## src/rtl/v810_bus_ctlr_if.sv

```systemverilog
// v810_bus_ctlr_if
// CPU-side V810 external bus seen by the bus controller.
//   a, ben, mrqn, rw, bcystn, dan, d_o : driven by the CPU (master)
//   d_i, readyn, szrqn                 : driven by the controller (slave)
// rw=1 is a read. All strobes are active-low except rw.
interface v810_bus_ctlr_if;
    logic [31:0] a;
    logic [3:0]  ben;
    logic        mrqn;
    logic        rw;
    logic        bcystn;
    logic        dan;
    logic [31:0] d_o;
    logic [31:0] d_i;
    logic        readyn;
    logic        szrqn;

    modport master (
        output a, ben, mrqn, rw, bcystn, dan, d_o,
        input  d_i, readyn, szrqn
    );

    modport slave (
        input  a, ben, mrqn, rw, bcystn, dan, d_o,
        output d_i, readyn, szrqn
    );
endinterface

```

## src/rtl/v810_bus_ctlr.sv

```systemverilog
// v810_bus_ctlr
// Multi-region external bus controller for the V810. Each bus cycle is decoded
// against NREG programmable regions (base/mask on A[31:20]); the lowest matching
// region wins, gets its chip enable, and has its wait states inserted before
// READYn is returned. 16-bit regions request sizing (SZRQn) and have their low
// half-word mirrored onto both halves of the read data.
//
// Ports
//   clk, rst_n       clock, asynchronous active-low reset
//   ce_i             clock enable; nothing advances while low
//   bus              CPU bus (slave modport of v810_bus_ctlr_if)
//   reg_base_i       per-region A[31:20] match value
//   reg_mask_i       per-region compare mask (1 = compare bit)
//   reg_ws_i         per-region wait states
//   reg_dw16_i       per-region 16-bit flag
//   mem_nce_o        per-channel chip enable, active-low
//   mem_nwe_o/noe_o  shared write/output enables, active-low
//   mem_nbe_o        latched byte enables
//   mem_a_o          latched address
//   mem_di_o         write data to the channels (CPU D_O passed through)
//   mem_do_i         per-channel read data
//   berr_o           sticky bus error
//   berr_addr_o      address of the first erroring cycle
//   berr_clr_i       clears berr_o
//
// Build option: BUS_CTLR_TIMEOUT_EN
//   defined   - an unmatched cycle waits TIMEOUT (>= 1) CE cycles, then is
//               terminated with zero data and raises berr_o
//   undefined - an unmatched cycle is ignored; berr_o/berr_addr_o are tied 0
//
// state   | meaning
// --------+-----------------------------------------------------------
// IDLE    | no cycle in progress
// WAIT    | matched cycle, counting down wait states
// READY   | READYn asserted for one CE cycle; may accept the next start
// TOUT    | unmatched cycle, counting down to forced termination
module v810_bus_ctlr #(
    parameter int NREG    = 4,
    parameter int WSW     = 4,
    parameter int TIMEOUT = 255
) (
    input  logic                 clk,
    input  logic                 rst_n,
    input  logic                 ce_i,
    v810_bus_ctlr_if.slave       bus,
    input  logic [NREG*12-1:0]   reg_base_i,
    input  logic [NREG*12-1:0]   reg_mask_i,
    input  logic [NREG*WSW-1:0]  reg_ws_i,
    input  logic [NREG-1:0]      reg_dw16_i,
    output logic [NREG-1:0]      mem_nce_o,
    output logic                 mem_nwe_o,
    output logic                 mem_noe_o,
    output logic [3:0]           mem_nbe_o,
    output logic [31:0]          mem_a_o,
    output logic [31:0]          mem_di_o,
    input  logic [NREG*32-1:0]   mem_do_i,
    output logic                 berr_o,
    output logic [31:0]          berr_addr_o,
    input  logic                 berr_clr_i
);

    localparam int IW = (NREG > 1) ? $clog2(NREG) : 1;

    typedef enum logic [1:0] {
        ST_IDLE  = 2'd0,
        ST_WAIT  = 2'd1,
        ST_READY = 2'd2,
        ST_TOUT  = 2'd3
    } state_t;

    state_t          state_q, state_d;
    logic [WSW-1:0]  cnt_q, cnt_d;
    logic [IW-1:0]   idx_q, idx_d;
    logic            hit_q, hit_d;
    logic            rw_q, rw_d;
    logic            dw16_q, dw16_d;
    logic [31:0]     a_q, a_d;
    logic [3:0]      ben_q, ben_d;

    logic            start;
    logic            dec_hit;
    logic [IW-1:0]   dec_idx;
    logic [WSW-1:0]  dec_ws;
    logic            dec_dw16;
    logic            active;
    logic [31:0]     rd_sel;
    logic            unused_ok;

`ifdef BUS_CTLR_TIMEOUT_EN
    localparam int TW = (TIMEOUT > 1) ? $clog2(TIMEOUT + 1) : 1;
    logic [TW-1:0]   tcnt_q, tcnt_d;
    logic            berr_q, berr_d;
    logic [31:0]     berr_addr_q, berr_addr_d;
    logic            err_evt;
`endif

    // Region decode; scanning downwards lets the lowest matching index win.
    always_comb begin
        dec_hit  = 1'b0;
        dec_idx  = '0;
        dec_ws   = '0;
        dec_dw16 = 1'b0;
        for (int i = NREG - 1; i >= 0; i--) begin
            if (((bus.a[31:20] ^ reg_base_i[i*12 +: 12]) & reg_mask_i[i*12 +: 12]) == 12'h000) begin
                dec_hit  = 1'b1;
                dec_idx  = IW'(i);
                dec_ws   = reg_ws_i[i*WSW +: WSW];
                dec_dw16 = reg_dw16_i[i];
            end
        end
    end

    assign start = ~bus.bcystn & ~bus.mrqn & ((state_q == ST_IDLE) | (state_q == ST_READY));

    always_comb begin
        state_d = state_q;
        cnt_d   = cnt_q;
        idx_d   = idx_q;
        hit_d   = hit_q;
        rw_d    = rw_q;
        dw16_d  = dw16_q;
        a_d     = a_q;
        ben_d   = ben_q;
`ifdef BUS_CTLR_TIMEOUT_EN
        tcnt_d      = tcnt_q;
        berr_d      = berr_q;
        berr_addr_d = berr_addr_q;
        err_evt     = 1'b0;
`endif

        case (state_q)
            ST_WAIT: begin
                if (cnt_q == WSW'(1)) state_d = ST_READY;
                else                  cnt_d   = cnt_q - 1'b1;
            end
            ST_READY: state_d = ST_IDLE;
            ST_TOUT: begin
`ifdef BUS_CTLR_TIMEOUT_EN
                if (tcnt_q == TW'(1)) state_d = ST_READY;
                else                  tcnt_d  = tcnt_q - 1'b1;
`else
                state_d = ST_IDLE;
`endif
            end
            default: ;
        endcase

        // A start in READY overrides the return to IDLE (back-to-back cycle).
        if (start) begin
            a_d    = bus.a;
            ben_d  = bus.ben;
            rw_d   = bus.rw;
            hit_d  = dec_hit;
            idx_d  = dec_idx;
            dw16_d = dec_dw16;
            if (dec_hit) begin
                if (dec_ws == '0) begin
                    state_d = ST_READY;
                end else begin
                    state_d = ST_WAIT;
                    cnt_d   = dec_ws;
                end
            end else begin
`ifdef BUS_CTLR_TIMEOUT_EN
                state_d = ST_TOUT;
                tcnt_d  = TW'(TIMEOUT);
                err_evt = 1'b1;
`else
                state_d = ST_IDLE;
`endif
            end
        end

`ifdef BUS_CTLR_TIMEOUT_EN
        // A new error beats a simultaneous clear and re-captures the address.
        if (err_evt) begin
            berr_d = 1'b1;
            if (!berr_q || berr_clr_i) berr_addr_d = bus.a;
        end else if (berr_clr_i) begin
            berr_d = 1'b0;
        end
`endif
    end

    always_ff @(posedge clk or negedge rst_n) begin
        if (!rst_n) begin
            state_q <= ST_IDLE;
            cnt_q   <= '0;
            idx_q   <= '0;
            hit_q   <= 1'b0;
            rw_q    <= 1'b1;
            dw16_q  <= 1'b0;
            a_q     <= '0;
            ben_q   <= 4'hF;
        end else if (ce_i) begin
            state_q <= state_d;
            cnt_q   <= cnt_d;
            idx_q   <= idx_d;
            hit_q   <= hit_d;
            rw_q    <= rw_d;
            dw16_q  <= dw16_d;
            a_q     <= a_d;
            ben_q   <= ben_d;
        end
    end

`ifdef BUS_CTLR_TIMEOUT_EN
    always_ff @(posedge clk or negedge rst_n) begin
        if (!rst_n) begin
            tcnt_q      <= '0;
            berr_q      <= 1'b0;
            berr_addr_q <= '0;
        end else if (ce_i) begin
            tcnt_q      <= tcnt_d;
            berr_q      <= berr_d;
            berr_addr_q <= berr_addr_d;
        end
    end

    assign berr_o      = berr_q;
    assign berr_addr_o = berr_addr_q;
    assign unused_ok   = bus.dan;
`else
    assign berr_o      = 1'b0;
    assign berr_addr_o = '0;
    assign unused_ok   = ^{bus.dan, berr_clr_i, TIMEOUT[0]};
`endif

    // Strobes follow registered state only, so CE=0 holds them steady.
    assign active = hit_q & ((state_q == ST_WAIT) | (state_q == ST_READY));

    always_comb begin
        mem_nce_o = '1;
        rd_sel    = '0;
        for (int i = 0; i < NREG; i++) begin
            if (idx_q == IW'(i)) begin
                rd_sel = mem_do_i[i*32 +: 32];
                if (active) mem_nce_o[i] = 1'b0;
            end
        end
    end

    assign mem_noe_o  = ~(active & rw_q);
    assign mem_nwe_o  = ~(active & ~rw_q);
    assign mem_nbe_o  = ben_q;
    assign mem_a_o    = a_q;
    assign mem_di_o   = bus.d_o;
    assign bus.szrqn  = ~(active & dw16_q);
    assign bus.readyn = ~(state_q == ST_READY);

    // Read data is zero outside READY so it can be wire-ORed with other sources.
    assign bus.d_i = (state_q == ST_READY && hit_q)
                   ? (dw16_q ? {rd_sel[15:0], rd_sel[15:0]} : rd_sel)
                   : 32'h0;

endmodule

```

## src/flat_wrapper.sv

```systemverilog
// flat-port wrapper written by rule: the top's interface ports become plain ports
module v810_bus_ctlr_flat 
#(
    parameter int NREG    = 4,
    parameter int WSW     = 4,
    parameter int TIMEOUT = 255
)
  (clk, rst_n, ce_i, reg_base_i, reg_mask_i, reg_ws_i, reg_dw16_i, mem_nce_o, mem_nwe_o, mem_noe_o, mem_nbe_o, mem_a_o, mem_di_o, mem_do_i, berr_o, berr_addr_o, berr_clr_i, bus_a, bus_ben, bus_mrqn, bus_rw, bus_bcystn, bus_dan, bus_d_o, bus_d_i, bus_readyn, bus_szrqn);
  v810_bus_ctlr_if bus_i ();
  input  logic clk;
  input  logic rst_n;
  input  logic ce_i;
  input  logic [NREG*12-1:0] reg_base_i;
  input  logic [NREG*12-1:0] reg_mask_i;
  input  logic [NREG*WSW-1:0] reg_ws_i;
  input  logic [NREG-1:0] reg_dw16_i;
  output logic [NREG-1:0] mem_nce_o;
  output logic mem_nwe_o;
  output logic mem_noe_o;
  output logic [3:0] mem_nbe_o;
  output logic [31:0] mem_a_o;
  output logic [31:0] mem_di_o;
  input  logic [NREG*32-1:0] mem_do_i;
  output logic berr_o;
  output logic [31:0] berr_addr_o;
  input  logic berr_clr_i;
  input wire logic [$bits(bus_i.a)-1:0] bus_a;
  input wire logic [$bits(bus_i.ben)-1:0] bus_ben;
  input wire logic [$bits(bus_i.mrqn)-1:0] bus_mrqn;
  input wire logic [$bits(bus_i.rw)-1:0] bus_rw;
  input wire logic [$bits(bus_i.bcystn)-1:0] bus_bcystn;
  input wire logic [$bits(bus_i.dan)-1:0] bus_dan;
  input wire logic [$bits(bus_i.d_o)-1:0] bus_d_o;
  output wire logic [$bits(bus_i.d_i)-1:0] bus_d_i;
  output wire logic [$bits(bus_i.readyn)-1:0] bus_readyn;
  output wire logic [$bits(bus_i.szrqn)-1:0] bus_szrqn;
  assign bus_i.a = bus_a;
  assign bus_i.ben = bus_ben;
  assign bus_i.mrqn = bus_mrqn;
  assign bus_i.rw = bus_rw;
  assign bus_i.bcystn = bus_bcystn;
  assign bus_i.dan = bus_dan;
  assign bus_i.d_o = bus_d_o;
  assign bus_d_i = bus_i.d_i;
  assign bus_readyn = bus_i.readyn;
  assign bus_szrqn = bus_i.szrqn;
  v810_bus_ctlr #(.NREG(NREG), .WSW(WSW), .TIMEOUT(TIMEOUT)) u_core (.clk(clk), .rst_n(rst_n), .ce_i(ce_i), .bus(bus_i), .reg_base_i(reg_base_i), .reg_mask_i(reg_mask_i), .reg_ws_i(reg_ws_i), .reg_dw16_i(reg_dw16_i), .mem_nce_o(mem_nce_o), .mem_nwe_o(mem_nwe_o), .mem_noe_o(mem_noe_o), .mem_nbe_o(mem_nbe_o), .mem_a_o(mem_a_o), .mem_di_o(mem_di_o), .mem_do_i(mem_do_i), .berr_o(berr_o), .berr_addr_o(berr_addr_o), .berr_clr_i(berr_clr_i));
endmodule
```

## config.mk

```make
export PLATFORM = asap7
export DESIGN_NAME = v810_bus_ctlr_flat
export DESIGN_NICKNAME = d
export VERILOG_FILES = /design/src/rtl/v810_bus_ctlr_if.sv /design/src/rtl/v810_bus_ctlr.sv /design/src/flat_wrapper.sv
export SDC_FILE = /design/constraint.sdc
export NUM_CORES = 1
export LEC_CHECK = 0
export BUFFER_PORTS_ARGS = -buffer_cell BUFx2_ASAP7_75t_R
export CELL_PAD_IN_SITES_DETAIL_PLACEMENT = 0
export CELL_PAD_IN_SITES_GLOBAL_PLACEMENT = 2
export CORE_MARGIN = 1.5
export CORE_UTILIZATION = 25
export CORNER = TC
export CTS_CLUSTER_SIZE = 14
export DETAILED_ROUTE_END_ITERATION = 10
export GPL_ROUTABILITY_DRIVEN = 0
export GPL_TIMING_DRIVEN = 0
export PLACE_DENSITY = 0.95
export SYNTH_ARGS = -nofsm -noshare
export SYNTH_HDL_FRONTEND = slang
export SYNTH_SLANG_ARGS = --single-unit
```

## constraint.sdc

```tcl
# times in ps, capacitances in fF
create_clock -name clk -period 850 [get_ports clk]
set_clock_uncertainty 15 [all_clocks]
set_input_delay 85 -clock clk [delete_from_list [all_inputs] [get_ports clk]]
set_output_delay 85 -clock clk [all_outputs]
set_load 3 [all_outputs]
```

# Word level (Yosys, flattened, before mapping)
# Cells that the tools add are included.
# totals
reg_bits,47
input_bits,320
out_inout_bits,141
word_cells,89
# op_classes
addsub,1
n_eq_ne,8
n_mux,37
bitwise_logic,23
n_reduce_logical,12
# op_table
cell,n
two-way mux 32 bit,6
bitwise AND 12 bit,4
zero test 12 bit,4
XOR 12 bit,4
two-way mux 4 bit,9
two-way mux 2 bit,8
two-way mux 1 bit,13
== test 2 bit (second input constant),4
NOT 1 bit,7
bitwise AND 1 bit,6
== test 2 x 1 -> 1 bit (second input constant),2
== test 4 x 1 -> 1 bit (second input constant),1
zero test 2 bit,2
zero test 4 bit,1
case mux 2 bit (2 select lines),1
subtractor 4 x 1 -> 4 bit (second input constant),1
!= test 3 x 1 -> 1 bit (second input constant),1
AND reduction 3 bit,1
nonzero test 3 bit,1
OR 1 bit,2
AND reduction 2 bit,1
OR reduction 2 bit,1
logical AND 1 bit,1

# Logic depth before layout (Yosys ltp)
# Gate-level depths: netlist of run 1.
# logic_depth
ltp_word,11
ltp_mapped,8
mapped_depth_nobuf,8

# Least setup slack after synthesis of run 1
# OpenSTA, ideal clock, no wires.
# synth_path
path_kind,flip-flop to output port
start,register u_core.idx_q[1]
end,output port bus_d_i[25]
arrival_time_ps,295.9
required_ps,750.0
path_slack_ps,454.1
stages_incl_launch_ff,8
path_buffers,2
path_cell_list,DFFASRHQNx1 BUFx2 INVx1 BUFx2 AO21x1 AO222x2 AO21x1 AND2x2
# synth_via
elab_chain_len,7
word_cells_on_any_way,10
cone_classes,3 x eq/ne; 6 x mux; 1 x reduce/logical
# synth_lines
element,line,rtl
from (decl),v810_bus_ctlr.sv:73,"logic [IW-1:0] idx_q, idx_d;"
from (signal assigned),v810_bus_ctlr.sv:198,idx_q <= idx_d;
zero test 2 bit,v810_bus_ctlr.sv:236,if (idx_q == IW'(i)) begin
two-way mux 32 bit (3 in series),v810_bus_ctlr.sv:236,
two-way mux 32 bit (*),v810_bus_ctlr.sv:236,
two-way mux 32 bit (*) (2 in series),v810_bus_ctlr.sv:253,"? (dw16_q ? {rd_sel[15:0], rd_sel[15:0]} : rd_sel)"
to (decl),flat_wrapper.sv:34,output wire logic [$bits(bus_i.d_i)-1:0] bus_d_i;
# Mark *: on every way between the ends. The rest lies on a longest branch, timed or not.

# Worst setup path in the final report of run 1
# Ends and elaborated chain as after synthesis.

==> results of run 1 <==
per-stage QoR:
| stage | util [%] | cell area (um2) | setup WS [ps] | instances |
|---|---|---|---|---|
| 6_report | 37.5 | 114 | 343 | 1269 |
| 5_1_grt | 37.5 | 114 | 328 | 1269 |
| 4_1_cts | 37.5 | 114 | 342 | 1269 |
| 3_5_place_dp | 37.3 | 113 | 411 | 1261 |
| 3_3_place_gp | 37.3 | 113 | 408 | 1261 |
| 2_1_floorplan | - | 80.7 | 454 | 740 |
sequential cells by signal (all words and copies together), names as in the netlist:
name              count
u_core.mem_a_o       32
u_core.cnt_q          4
u_core.mem_nbe_o      4
u_core.idx_q          2
u_core.state_q        2
u_core.dw16_q         1
u_core.hit_q          1
u_core.rw_q           1
layer usage:
layer	track usage, %	up-vias
M7	0	-
M6	0	2
M5	4.36	4
M4	6.91	240
M3	15.4	730
M2	15.9	3975
M1	-	3100
worst max-delay path, cell delays in order, from the launching register on:
cell and delay [ps]:
DFFASRHQNx1_ASAP7_75t_R 75, BUFx2_ASAP7_75t_R 47, INVx1_ASAP7_75t_R 36, BUFx2_ASAP7_75t_R 52, AO21x1_ASAP7_75t_R 32, AO222x2_ASAP7_75t_R 41, AO21x1_ASAP7_75t_R 21, AND2x2_ASAP7_75t_R 19
BUFx2_ASAP7_75t_R 23
kinds of logic (layout without fill, tap and decap cells):
group	Yosys count	count (layout)	synth area share (%)
other cells	2	80	0.113
xor+xnor	48	48	9.97
simple gates	188	188	21.9
flops	47	47	23.1
compound gates	209	209	31.5
buf+inv	168	569	13.4
final cells by class:
| type | instances | area [um2] | share of cell area [%] |
|---|---|---|---|
| buffer | 103 | 7.54 | 6.62 |
| timing repair buffer | 393 | 28.6 | 25.2 |
| multi-input combinational | 445 | 49.0 | 43.0 |
| sequential | 47 | 17.8 | 15.7 |
| tie | 80 | 3.50 | 3.07 |
| clock buffer | 6 | 0.583 | 0.512 |
| tap | 128 | 3.73 | 3.28 |
| inverter | 65 | 2.84 | 2.50 |
| clock inverter | 2 | 0.204 | 0.179 |
worst max path at each step:
stage / end / start / cells past startpoint
2_1_floorplan: bus_d_i[25] / u_core.idx_q[1] / 7
3_3_place_gp: bus_d_i[25] / u_core.idx_q[1] / 8
3_5_place_dp: bus_d_i[25] / u_core.idx_q[1] / 8
4_1_cts: bus_d_i[25] / u_core.idx_q[1] / 8
5_1_grt: bus_d_i[28] / u_core.idx_q[1] / 9
6_report: bus_d_i[25] / u_core.idx_q[1] / 8
synth_stat cells (all sizes together), types with 21 or more instances:
cell       instances
AND2              43
AND3              43
AO21              94
AOI22             21
BUF              103
DFFASRHQN         47
INV               65
NAND2             25
NOR2              37
OA211             24
OR2               22
XOR2              48
power by group:
part	internal, uW	total [uW]	leakage [uW]	switching, uW
clock	13.4	36.2	0.000921	22.9
sequential	93.1	104	0.00789	10.8
combinational	134	282	0.0836	148
total	240	422	0.0924	182
==> impl_summary.md, run 1 <==
STA
The final-layout worst hold slack is 36.9 ps. The share of the clock period used by the worst path after layout is 59.7%. The max-slew violation total from the final report is 0. Measured against its own limit, the worst slew margin works out to 28.6%. Setup repair after global routing left no endpoint under its margin. The post-route minimum period is 507 ps. At the pin with the least slew margin, the transition time is 228 ps. The total of endpoints with negative setup slack in the final report is 0.

Static timing analysis puts the maximum clock frequency at 1970 MHz. The final hold violation count is 0. Summed over all failing endpoints, the final setup total negative slack is 0 ps.

Placement
The quantity of I/O buffers inserted on ports is 393. The HPWL after detailed placement is 2810 um.

CTS
Clock latency on the worst-skew pair, taken at its later pin, is 58 ps. The TritonCTS clock tree is built. The clock tree buffer depth is 2. Clock-pin slew was measured on the worst setup and hold paths at 30 ps. In this run, post-CTS hold repair placed 0 buffers. Buffers added to address setup during post-CTS repair amount to 0.

The clock drives 47 sinks. The count of cells resized by post-cts repair is 0. Clock tree synthesis selected as its root buffer the cell BUFx4_ASAP7_75t_R.

Clock tree synthesis inserted a total of 5 buffers. The clock tree synthesis step divided the H-tree into 2 levels.

Hold path
The end point of the worst hold path is u_core.mem_a_o[13]. The tightest min-delay check is of the in -> reg type. The startpoint of the worst hold path is bus_a[13]. The hold-critical path depth is 3.

Synth
In this run, synthesis produced a sequential element count of 47. The number of instances in the synthesized netlist is 662. The register area share after synthesis is 23.1%. In this run, distinct cell masters in the synthesized netlist total 35. The count of yosys warnings during synthesis is 1. Summing every instance area after synthesis gives 77.2 um2. Of all flip-flops after synthesis, the portion carrying an async set or reset was 100%. In this run the mean area of a mapped cell was 0.117 um2.

The cell accounting for the most synthesized area is DFFASRHQNx1_ASAP7_75t_R. The most used flip-flop cell after synthesis is DFFASRHQNx1_ASAP7_75t_R. By area the synthesized netlist is led by DFFASRHQNx1_ASAP7_75t_R, AO21x1_ASAP7_75t_R, XOR2x2_ASAP7_75t_R, BUFx2_ASAP7_75t_R, AND3x1_ASAP7_75t_R. Summed over its instances, the top area cell type makes up 23.1% of the synthesized netlist area.

Global routing
The global-route usage over all layers is 8.59%. Summed over all layers, the global routing overflow is 0. The via count of the first global-routing pass came to 7,591. Entering global routing, the biggest net connects 48 pins. The first-pass GRT wire length is 4560 um.

Pwr
The leakage dissipation is 0.0924 uW. Total power for the finished layout comes to 422 uW. For this design the ratio of total power to cell area is 3710 nW/um2.

The worst-case IR drop observed on VDD is 1.03 mV.

Cells and area
The most common cell after layout, fill and taps aside is BUFx2_ASAP7_75t_R. Cells with a size suffix above 1 make up 59.2% of the layout. 0 antenna diodes ended up in the layout.

For this run, the post-layout net count is 1,460. Compared with the post-synthesis result, the final layout area differs by 47.4%. After filler insertion, the fill cell instance count of the layout stands at 1,662. Leaving out fill and tap cells, the most frequent cells in the layout are BUFx2_ASAP7_75t_R, AO21x1_ASAP7_75t_R, INVx1_ASAP7_75t_R, XOR2x2_ASAP7_75t_R.

Critical path
STA classifies the critical path endpoint as a primary output. The end of the worst register-to-register path is u_core.hit_q. Data on the critical path arrives at its endpoint at 407 ps.

The peak fanout along the critical path is 10. The kind of start point of the critical path is a flop. The number of cells on the worst reg-to-reg path is 6.

Data on the critical path is required at its endpoint by 750 ps. The worst setup path is of the reg -> out kind. In this run the register-to-register setup slack is 539 ps.

In this run the critical register-to-register path is launched from u_core.state_q[0].

Flow run
Max-cap violations in this run came to 0.

Detailed routing
The detailed-routed wire length on M3 is 1300 um. The remaining number of nets flagged by the antenna check after routing is 0. The number of design rule violations left after detail routing is 0. The final routed wirelength across all metal layers is 3170 um.

The via count is 8,051. The M2 layer wirelength in the final routing is 1020 um. Summed over all nets, wire length on M4 after detailed routing comes to 550 um.

The number of search-and-repair iterations in the first detailed-routing pass is 5. The highest signal layer in the routed design is M7. The post-detailed-route wirelength per cell is 2.49 um. For this block, the initial DRC count from the detailed router was 161.

In the routed layout, each cell is associated on average with a via count of 6.34.

Floorplan
From bottom edge to top edge, the die measures 20.6 um. The initial utilization of the core area, before any placement, comes to 25.5%. The width of the chip is 20.6 um.

The number of placement rows is 64. The die area is 423 um2. In this run the count of I/O pins placed on the die edge is 461. The core area is 303 um2.

Outcome
The run finished with clean final reports.
Note: power is estimated with default switching activity, not from simulation.
==> run 2: changes to the inputs <==
--- a/config.mk
+++ b/config.mk
@@ -5,17 +5,18 @@
 export SDC_FILE = /design/constraint.sdc
 export NUM_CORES = 1
 export LEC_CHECK = 0
+export ABC_AREA = 1
 export BUFFER_PORTS_ARGS = -buffer_cell BUFx2_ASAP7_75t_R
 export CELL_PAD_IN_SITES_DETAIL_PLACEMENT = 0
 export CELL_PAD_IN_SITES_GLOBAL_PLACEMENT = 2
 export CORE_MARGIN = 1.5
-export CORE_UTILIZATION = 25
+export CORE_UTILIZATION = 23
 export CORNER = TC
 export CTS_CLUSTER_SIZE = 14
 export DETAILED_ROUTE_END_ITERATION = 10
 export GPL_ROUTABILITY_DRIVEN = 0
 export GPL_TIMING_DRIVEN = 0
-export PLACE_DENSITY = 0.95
+export PLACE_DENSITY = 0.92
 export SYNTH_ARGS = -nofsm -noshare
 export SYNTH_HDL_FRONTEND = slang
 export SYNTH_SLANG_ARGS = --single-unit
==> constraint.sdc (replaced) <==
# times in ps, capacitances in fF
create_clock -name clk -period 490 [get_ports clk]
set_clock_uncertainty 15 [all_clocks]
set_input_delay 49 -clock clk [delete_from_list [all_inputs] [get_ports clk]]
set_output_delay 49 -clock clk [all_outputs]
set_load 3 [all_outputs]
==> run 2 against run 1 <==
Final cell count up 1.0%. Design area up 1.8%. Combinational power up 77%. Non-clock buffer count up 27. Power up 90%. Sequential share of layout area down 0.27 points. Critical endpoint is now bus_d_i[27]. Largest power group unchanged.
==> impl_summary.md, run 2 <==
Critical path
The worst setup path is of the reg -> out kind. The endpoint class of the critical path is a primary output. The end of the worst register-to-register path is u_core.mem_a_o[15]. The worst setup path startpoint is u_core.idx_q[1]. Data on the critical path is required at its endpoint by 426 ps. The cell depth of the worst flop-to-flop path is 8.

Across all register-to-register paths, the minimum setup slack is 137 ps. Data arrives at the worst endpoint at 379 ps. The reg-to-reg critical path startpoint is u_core.state_q[0]. In this run the worst path has a maximum fanout of 10. The kind of start point of the critical path is a flop.

Global routing
The pin count of the biggest net entering global routing is 48. The first-pass GRT wire length is 4630 um. The global-route usage over all layers is 8.28%. The total congestion overflow is 0. The via count of the first global-routing pass is 7,530.

Floorplan
The floorplan has 67 rows. The core area is 330 um2. The die area is 454 um2. In this run the horizontal extent of the chip is 21.3 um.

Once the floorplan was initialized, standard cells occupied 23.3% of the core. The y dimension of the die is 21.3 um. During I/O placement, the number of pins put on the boundary was 461.

Pwr
The internal cell power is 448 uW. The sequential fraction of design power is 29.2%. The part of the power in the clock network is 8.4%. The total net switching power is 353 uW. The power per cell area is 6920 nW/um2. The peak supply drop is 1.53 mV. The leakage dissipation is 0.0885 uW.

Of the total power, combinational logic draws 62.4%. The fraction of power spent switching nets is 44.0%.

Hold path
The path class of the tightest hold or removal check is in -> reg. The hold-critical path depth is 2. The end point of the worst hold path is u_core.mem_a_o[25]. The startpoint of the worst hold path is bus_a[25].

Cells and area
The top cell types in the final layout, fill and taps aside, are BUFx2_ASAP7_75t_R, NOR2x1_ASAP7_75t_R, INVx1_ASAP7_75t_R, NAND2x1_ASAP7_75t_R. In the final layout, the multi-input gates occupy 47.5 um2. The post-layout net count is 1,468. The number of antenna diodes is 0. Leaving out fill and tap cells, the most frequent cell in the layout is BUFx2_ASAP7_75t_R. In the final layout, the share of cells above drive strength 1 is 53.7%.

The final non-filler cell total is 1,282. The number of flip-flops in the largest register is 32. The area occupied by registers is 17.8 um2. The area growth from synthesis to layout is 50.4%. After filler insertion, the fill cell instance count of the layout stands at 1,705.

Synth
Summed over all instances, the cell type with the most area after synthesis is DFFASRHQNx1_ASAP7_75t_R. After technology mapping, the gate count stands at 642. The distinct cell type count of the synthesized netlist is 36. The average footprint of a synthesized cell is 0.120 um2. In the synthesized netlist the dominant register cell turns out to be DFFASRHQNx1_ASAP7_75t_R.

In this run, synthesis produced a sequential element count of 47. The cell area that synthesis handed to floorplanning was 77.0 um2. The share of the synthesized area in the top cell type is 23.1%. Ranked by instance count, the synthesized netlist is headed by BUFx2_ASAP7_75t_R, NOR2x1_ASAP7_75t_R, INVx1_ASAP7_75t_R.

The count of yosys warnings during synthesis is 1. The fraction of registers with async set/reset is 100%. Ranked by total cell area, the synthesized netlist is headed by DFFASRHQNx1_ASAP7_75t_R, NOR2x1_ASAP7_75t_R, BUFx2_ASAP7_75t_R, NAND2x1_ASAP7_75t_R, AO22x1_ASAP7_75t_R. The register area share after synthesis is 23.1%.

CTS
The root buffer cell chosen for the clock tree is BUFx4_ASAP7_75t_R. The number of clock sinks seen by CTS is 47. The clock passes through at most 2 buffers. The clock-pin transition on the worst setup and hold timing paths is 29 ps. The TritonCTS clock tree is built. The H-tree generated during clock tree synthesis spans 2 levels. The number of clock buffers inserted by TritonCTS is 5. At the later pin of the worst-skew pair, clock insertion delay measures 59 ps.

STA
The post-route minimum period is 443 ps. The final-layout worst hold slack is 5.30 ps. The final hold violation count is 0. Summed over all failing endpoints, the final setup total negative slack is 0 ps. Setup repair after global routing left no endpoint under its margin. Headroom to the max-slew limit came out at 22.6%. At the pin with the least slew margin, the transition time is 248 ps. The share of the clock period used by the worst path after layout is 90.3%. The max-slew violation total from the final report came to 0. The total of endpoints with negative setup slack in the final report is 0.

For this run, the top clock speed supported by timing is 2260 MHz.

Detailed routing
The post-detailed-route via-to-cell ratio is 6.10. The routed design has 3230 um of wire. The first-iteration detailed-routing DRC count is 120. The first detailed-routing pass ran for 4 iterations. The remaining number of nets flagged by the antenna check after routing is 0. The number of design rule violations left after detail routing is 0. Across all layers, the routed design uses 7,814 vias. The post-detailed-route wirelength per cell is 2.52 um.

Flow run
The total of max-cap violations is 0.

Placement
The HPWL after detailed placement is 2850 um. After detailed placement, the design holds a cell count of 1,237. The quantity of I/O buffers inserted on ports is 383.

Outcome
The run finished with clean final reports.
[run 2: cell families (layout without fill, tap and decap cells)]
kind of cell              after synthesis  after routing  share of synthesized area, %
other                                   2             80                         0.114
buffers and inverters                 178            606                          15.1
xor gates and xnor gates               28             28                          5.98
and+or+nand+nor                       193            193                          24.5
AOI/OAI and AO/OA                     194            194                          31.2
DFF                                    47             47                          23.1
[run 2: per-layer routing]
metal | track usage (%) | wire length, um | share of wire (%) | vias to the layer above
M1 | - | - | - | 3000
M2 | 15.7 | 1030 | 32 | 3912
M3 | 15.5 | 1380 | 43 | 706
M4 | 6.60 | 621 | 19 | 190
M5 | 3.08 | 197 | 6.1 | 6
M6 | 0 | 0 | 0 | 0
M7 | 0 | 0 | 0 | -
[run 2: metrics by stage]
stage / instance area (um2) / power (uW) / setup WS [ps] / utilization [%]
2_1_floorplan: 80.4 / 577 / 168 / -
4_1_cts: 116 / 810 / 41.7 / 35.1
5_1_grt: 116 / 839 / 29.2 / 35.1
6_report: 116 / 801 / 47.3 / 35.1
3_3_place_gp: 112 / 733 / 117 / 34.0
3_5_place_dp: 112 / 734 / 114 / 34.0
[run 2: cell type report]
type                       count  share of cell area [%]
tap                          134                    3.37
multi-input combinational    415                    41.0
sequential                    47                    15.4
inverter                      76                    2.97
buffer                       102                    7.06
tie                           80                    3.02
clock inverter                 1                  0.0881
clock buffer                   6                   0.617
timing repair buffer         421                    26.5
[run 2: worst max-delay path by stage]
stage	to	slack, ps	cells after the start
floorplan	bus_d_i[10]	168	6
global placement	bus_d_i[27]	117	8
detailed placement	bus_d_i[27]	114	8
CTS	bus_d_i[27]	42	8
global route	bus_d_i[27]	29	8
finish	bus_d_i[27]	47	8
[run 2: power groups by stage]
stage	registers, uW	clock network (uW)	logic [uW]
3_3_place_gp	237	0	496
3_5_place_dp	238	0	496
2_1_floorplan	232	0	345
5_1_grt	238	74.0	527
4_1_cts	235	71.2	504
6_report	234	67.1	500
[run 2: repair_timing]
action	4_1_cts	5_1_grt
setup buffers	0	0
endpoints found under the hold margin	39	0
gates resized for setup	0	0
hold buffers	38	0
[run 2: worst max-delay path, cell delays in order, from the launching register on]
cell	delay (ps)
DFFASRHQNx1_ASAP7_75t_R	77
INVx1_ASAP7_75t_R	26
NOR2x1_ASAP7_75t_R	26
BUFx2_ASAP7_75t_R	41
AO22x1_ASAP7_75t_R	40
AOI221x1_ASAP7_75t_R	33
NAND2x1_ASAP7_75t_R	12
OA211x2_ASAP7_75t_R	36
BUFx2_ASAP7_75t_R	25
==> run 3: changes to the inputs <==
--- a/config.mk
+++ b/config.mk
@@ -10,13 +10,13 @@
 export CELL_PAD_IN_SITES_DETAIL_PLACEMENT = 0
 export CELL_PAD_IN_SITES_GLOBAL_PLACEMENT = 2
 export CORE_MARGIN = 1.5
-export CORE_UTILIZATION = 23
+export CORE_UTILIZATION = 25
 export CORNER = TC
 export CTS_CLUSTER_SIZE = 14
 export DETAILED_ROUTE_END_ITERATION = 10
 export GPL_ROUTABILITY_DRIVEN = 0
 export GPL_TIMING_DRIVEN = 0
-export PLACE_DENSITY = 0.92
+export PLACE_DENSITY = 0.95
 export SYNTH_ARGS = -nofsm -noshare
 export SYNTH_HDL_FRONTEND = slang
 export SYNTH_SLANG_ARGS = --single-unit
==> constraint.sdc (replaced) <==
# times in ps, capacitances in fF
create_clock -name clk -period 540 [get_ports clk]
set_clock_uncertainty 15 [all_clocks]
set_input_delay 54 -clock clk [delete_from_list [all_inputs] [get_ports clk]]
set_output_delay 54 -clock clk [all_outputs]
set_load 3 [all_outputs]
==> run 3 against run 2 <==
Wire length decreased by 2.5%. Power decreased by 10%. Design area is 0.40% lower. Combinational power fell by 9.6%. Setup slack improved by 59 ps. Via count down 0.60%.
==> impl_summary.md, run 3 (synthesized netlist as in run 2, its figures left out) <==
Cells and area
The most common cell after layout, fill and taps aside is BUFx2_ASAP7_75t_R. The area growth from synthesis to layout is 49.8%. In the layout the commonest cells are BUFx2_ASAP7_75t_R, NOR2x1_ASAP7_75t_R, INVx1_ASAP7_75t_R, NAND2x1_ASAP7_75t_R. The repair_antennas step left the layout with diodes totalling 0.

The fraction of final layout cells with drive strength greater than 1 is 53.6%. The register with the most flip-flops in the layout has 32 of them. For this run, the post-layout net count is 1,466.

The post-route standard cell area excluding fillers is 115 um2.

Floorplan
The total I/O pin count is 461. For this configuration, the core starts out at a cell density of 25.5%. The core area is 302 um2. In this run the core area contains 64 standard-cell rows. The die is 20.6 um tall.

The die covers 422 um2. The width of the chip is 20.6 um.

CTS
The clock-pin transition on the worst setup and hold timing paths is 28 ps. The number of setup buffers added after CTS is 0. The level count of the clock H-tree is 2. In this run, post-CTS hold repair placed 35 buffers. The clock tree root driver cell is BUFx4_ASAP7_75t_R.

The number of clock buffers inserted by TritonCTS is 5. The clock insertion delay at the later pin of the skew report is 58 ps. TritonCTS built the clock tree. Once the clock tree was built, the resizer swapped 0 gates to a different size. The tree built by TritonCTS fans out to 47 sinks.

The clock tree buffer depth is 2.

Critical path
The signal arrival time at the worst endpoint is 364 ps. STA classifies the critical path startpoint as a flop. The required time at the endpoint of the critical path is 471 ps. The critical path is of the reg -> out type. Along the worst path, the maximum fanout reaches 10. STA classifies the critical path endpoint as a primary output.

Hold path
The type of the most critical hold path is in -> reg.

Placement
The HPWL after detailed placement is 2780 um. Timing analysis after detailed placement gives a worst setup slack of 169 ps. After detailed placement, the total cell area comes to 112 um2.

The count of buffers added on input and output ports is 383.

Detailed routing
The number of search-and-repair iterations in the first detailed-routing pass is 4. The remaining number of nets flagged by the antenna check after routing is 0. Wires add up to 3150 um. For this run, design rule violations remaining after detail routing come to 0.

Dividing the detail-routed wire length by the instance count gives 2.48 um. The detailed router finished its first iteration with 158 violations. After detailed routing, the number of vias per cell comes to 6.10. The M4 routed wirelength is 542 um. The detailed router put a total of 1060 um of wire on M2. For this block, the via count after detailed routing is 7,767. Wire segments on M3 add up to 1330 um in the final route.

STA
Setup total negative slack on the finished layout was measured at 0 ps. The max-slew violation total from the final report was 0. In the finished design, the share of the clock period the worst path needs comes to 80.2%. The worst path needs 433 ps of the cycle, external delays included. At the pin with the least slew margin, the transition time is 252 ps. Timing would allow up to 2310 MHz. The worst path meets setup with 107 ps of slack. Setup violations remaining at the end of the flow were counted as 0. The final hold violation count is 0.

Setup repair after global routing left no endpoint under its margin. Measured against its own limit, the worst slew margin works out to 21.2%.

Pwr
IR analysis of the VDD net gives a maximum drop of 1.69 mV. In this run the power density over the cells is 6220 nW/um2. Summed over all cells, the static leakage comes to 0.0881 uW.

Global routing
Global routing used 8.70% of the available tracks. The first-pass GRT wire length is 4590 um. Global routing finished with a remaining overflow of 0.

The via count of the first global-routing pass is 7,557. The pin count of the biggest net entering global routing is 48.

Flow run
Across the run, the number of max-cap violations was 0.

Outcome
The run finished with clean final reports.
run 3: power by group:
group          internal, uW  total [uW]  switching (uW)
sequential              173         212            39.5
combinational           208         452             244
clock                  18.6        53.8            35.2
total                   399         718             319
run 3: stage by stage:
| step | utilization, % | hold WS, ps | power, uW | instances |
|---|---|---|---|---|
| 5_1_grt | 38.2 | 0.527 | 751 | 1274 |
| 4_1_cts | 38.1 | 0.0203 | 725 | 1273 |
| 2_1_floorplan | - | 12.3 | 524 | 720 |
| 3_3_place_gp | 37.1 | 61.8 | 664 | 1231 |
| 6_report | 38.2 | 3.34 | 718 | 1274 |
| 3_5_place_dp | 37.1 | 61.9 | 665 | 1231 |
run 3: cell type report:
type	instances	area, um2
tie	80	3.50
inverter	76	3.44
clock buffer	5	0.510
multi-input combinational	415	47.5
timing repair buffer	419	30.5
tap	128	3.73
fill	1589	187
buffer	102	8.18
clock inverter	2	0.160
sequential	47	17.8
run 3: final timing paths:
check                                     endpoint  slack (ps)                from  depth (start not counted)
worst max-delay path                    bus_d_i[5]         107   u_core.state_q[1]                          7
worst min-delay path            u_core.mem_a_o[22]           3           bus_a[22]                          2
worst max register to register  u_core.mem_a_o[21]         184   u_core.state_q[0]                          8
worst min register to register  u_core.mem_a_o[10]          61  u_core.mem_a_o[10]                          2
max in group asynchronous              u_core.rw_q         383               rst_n                          1
min in group asynchronous          u_core.cnt_q[3]          18               rst_n                          1
run 3: per-layer routing:
| layer | track usage, % | share of wire (%) |
|---|---|---|
| M2 | 16.6 | 33 |
| M3 | 16.0 | 42 |
| M4 | 6.41 | 17 |
| M5 | 4.01 | 7.2 |
| M6 | 0 | 0 |
| M7 | 0 | 0 |
run 3: critical path, stage by stage, from the launching register on:
cell and delay (ps):
DFFASRHQNx1_ASAP7_75t_R 64, INVx1_ASAP7_75t_R 27, NAND2x1_ASAP7_75t_R 23, NOR2x1_ASAP7_75t_R 33
INVx1_ASAP7_75t_R 47, BUFx2_ASAP7_75t_R 54, NOR2x1_ASAP7_75t_R 25, BUFx2_ASAP7_75t_R 29
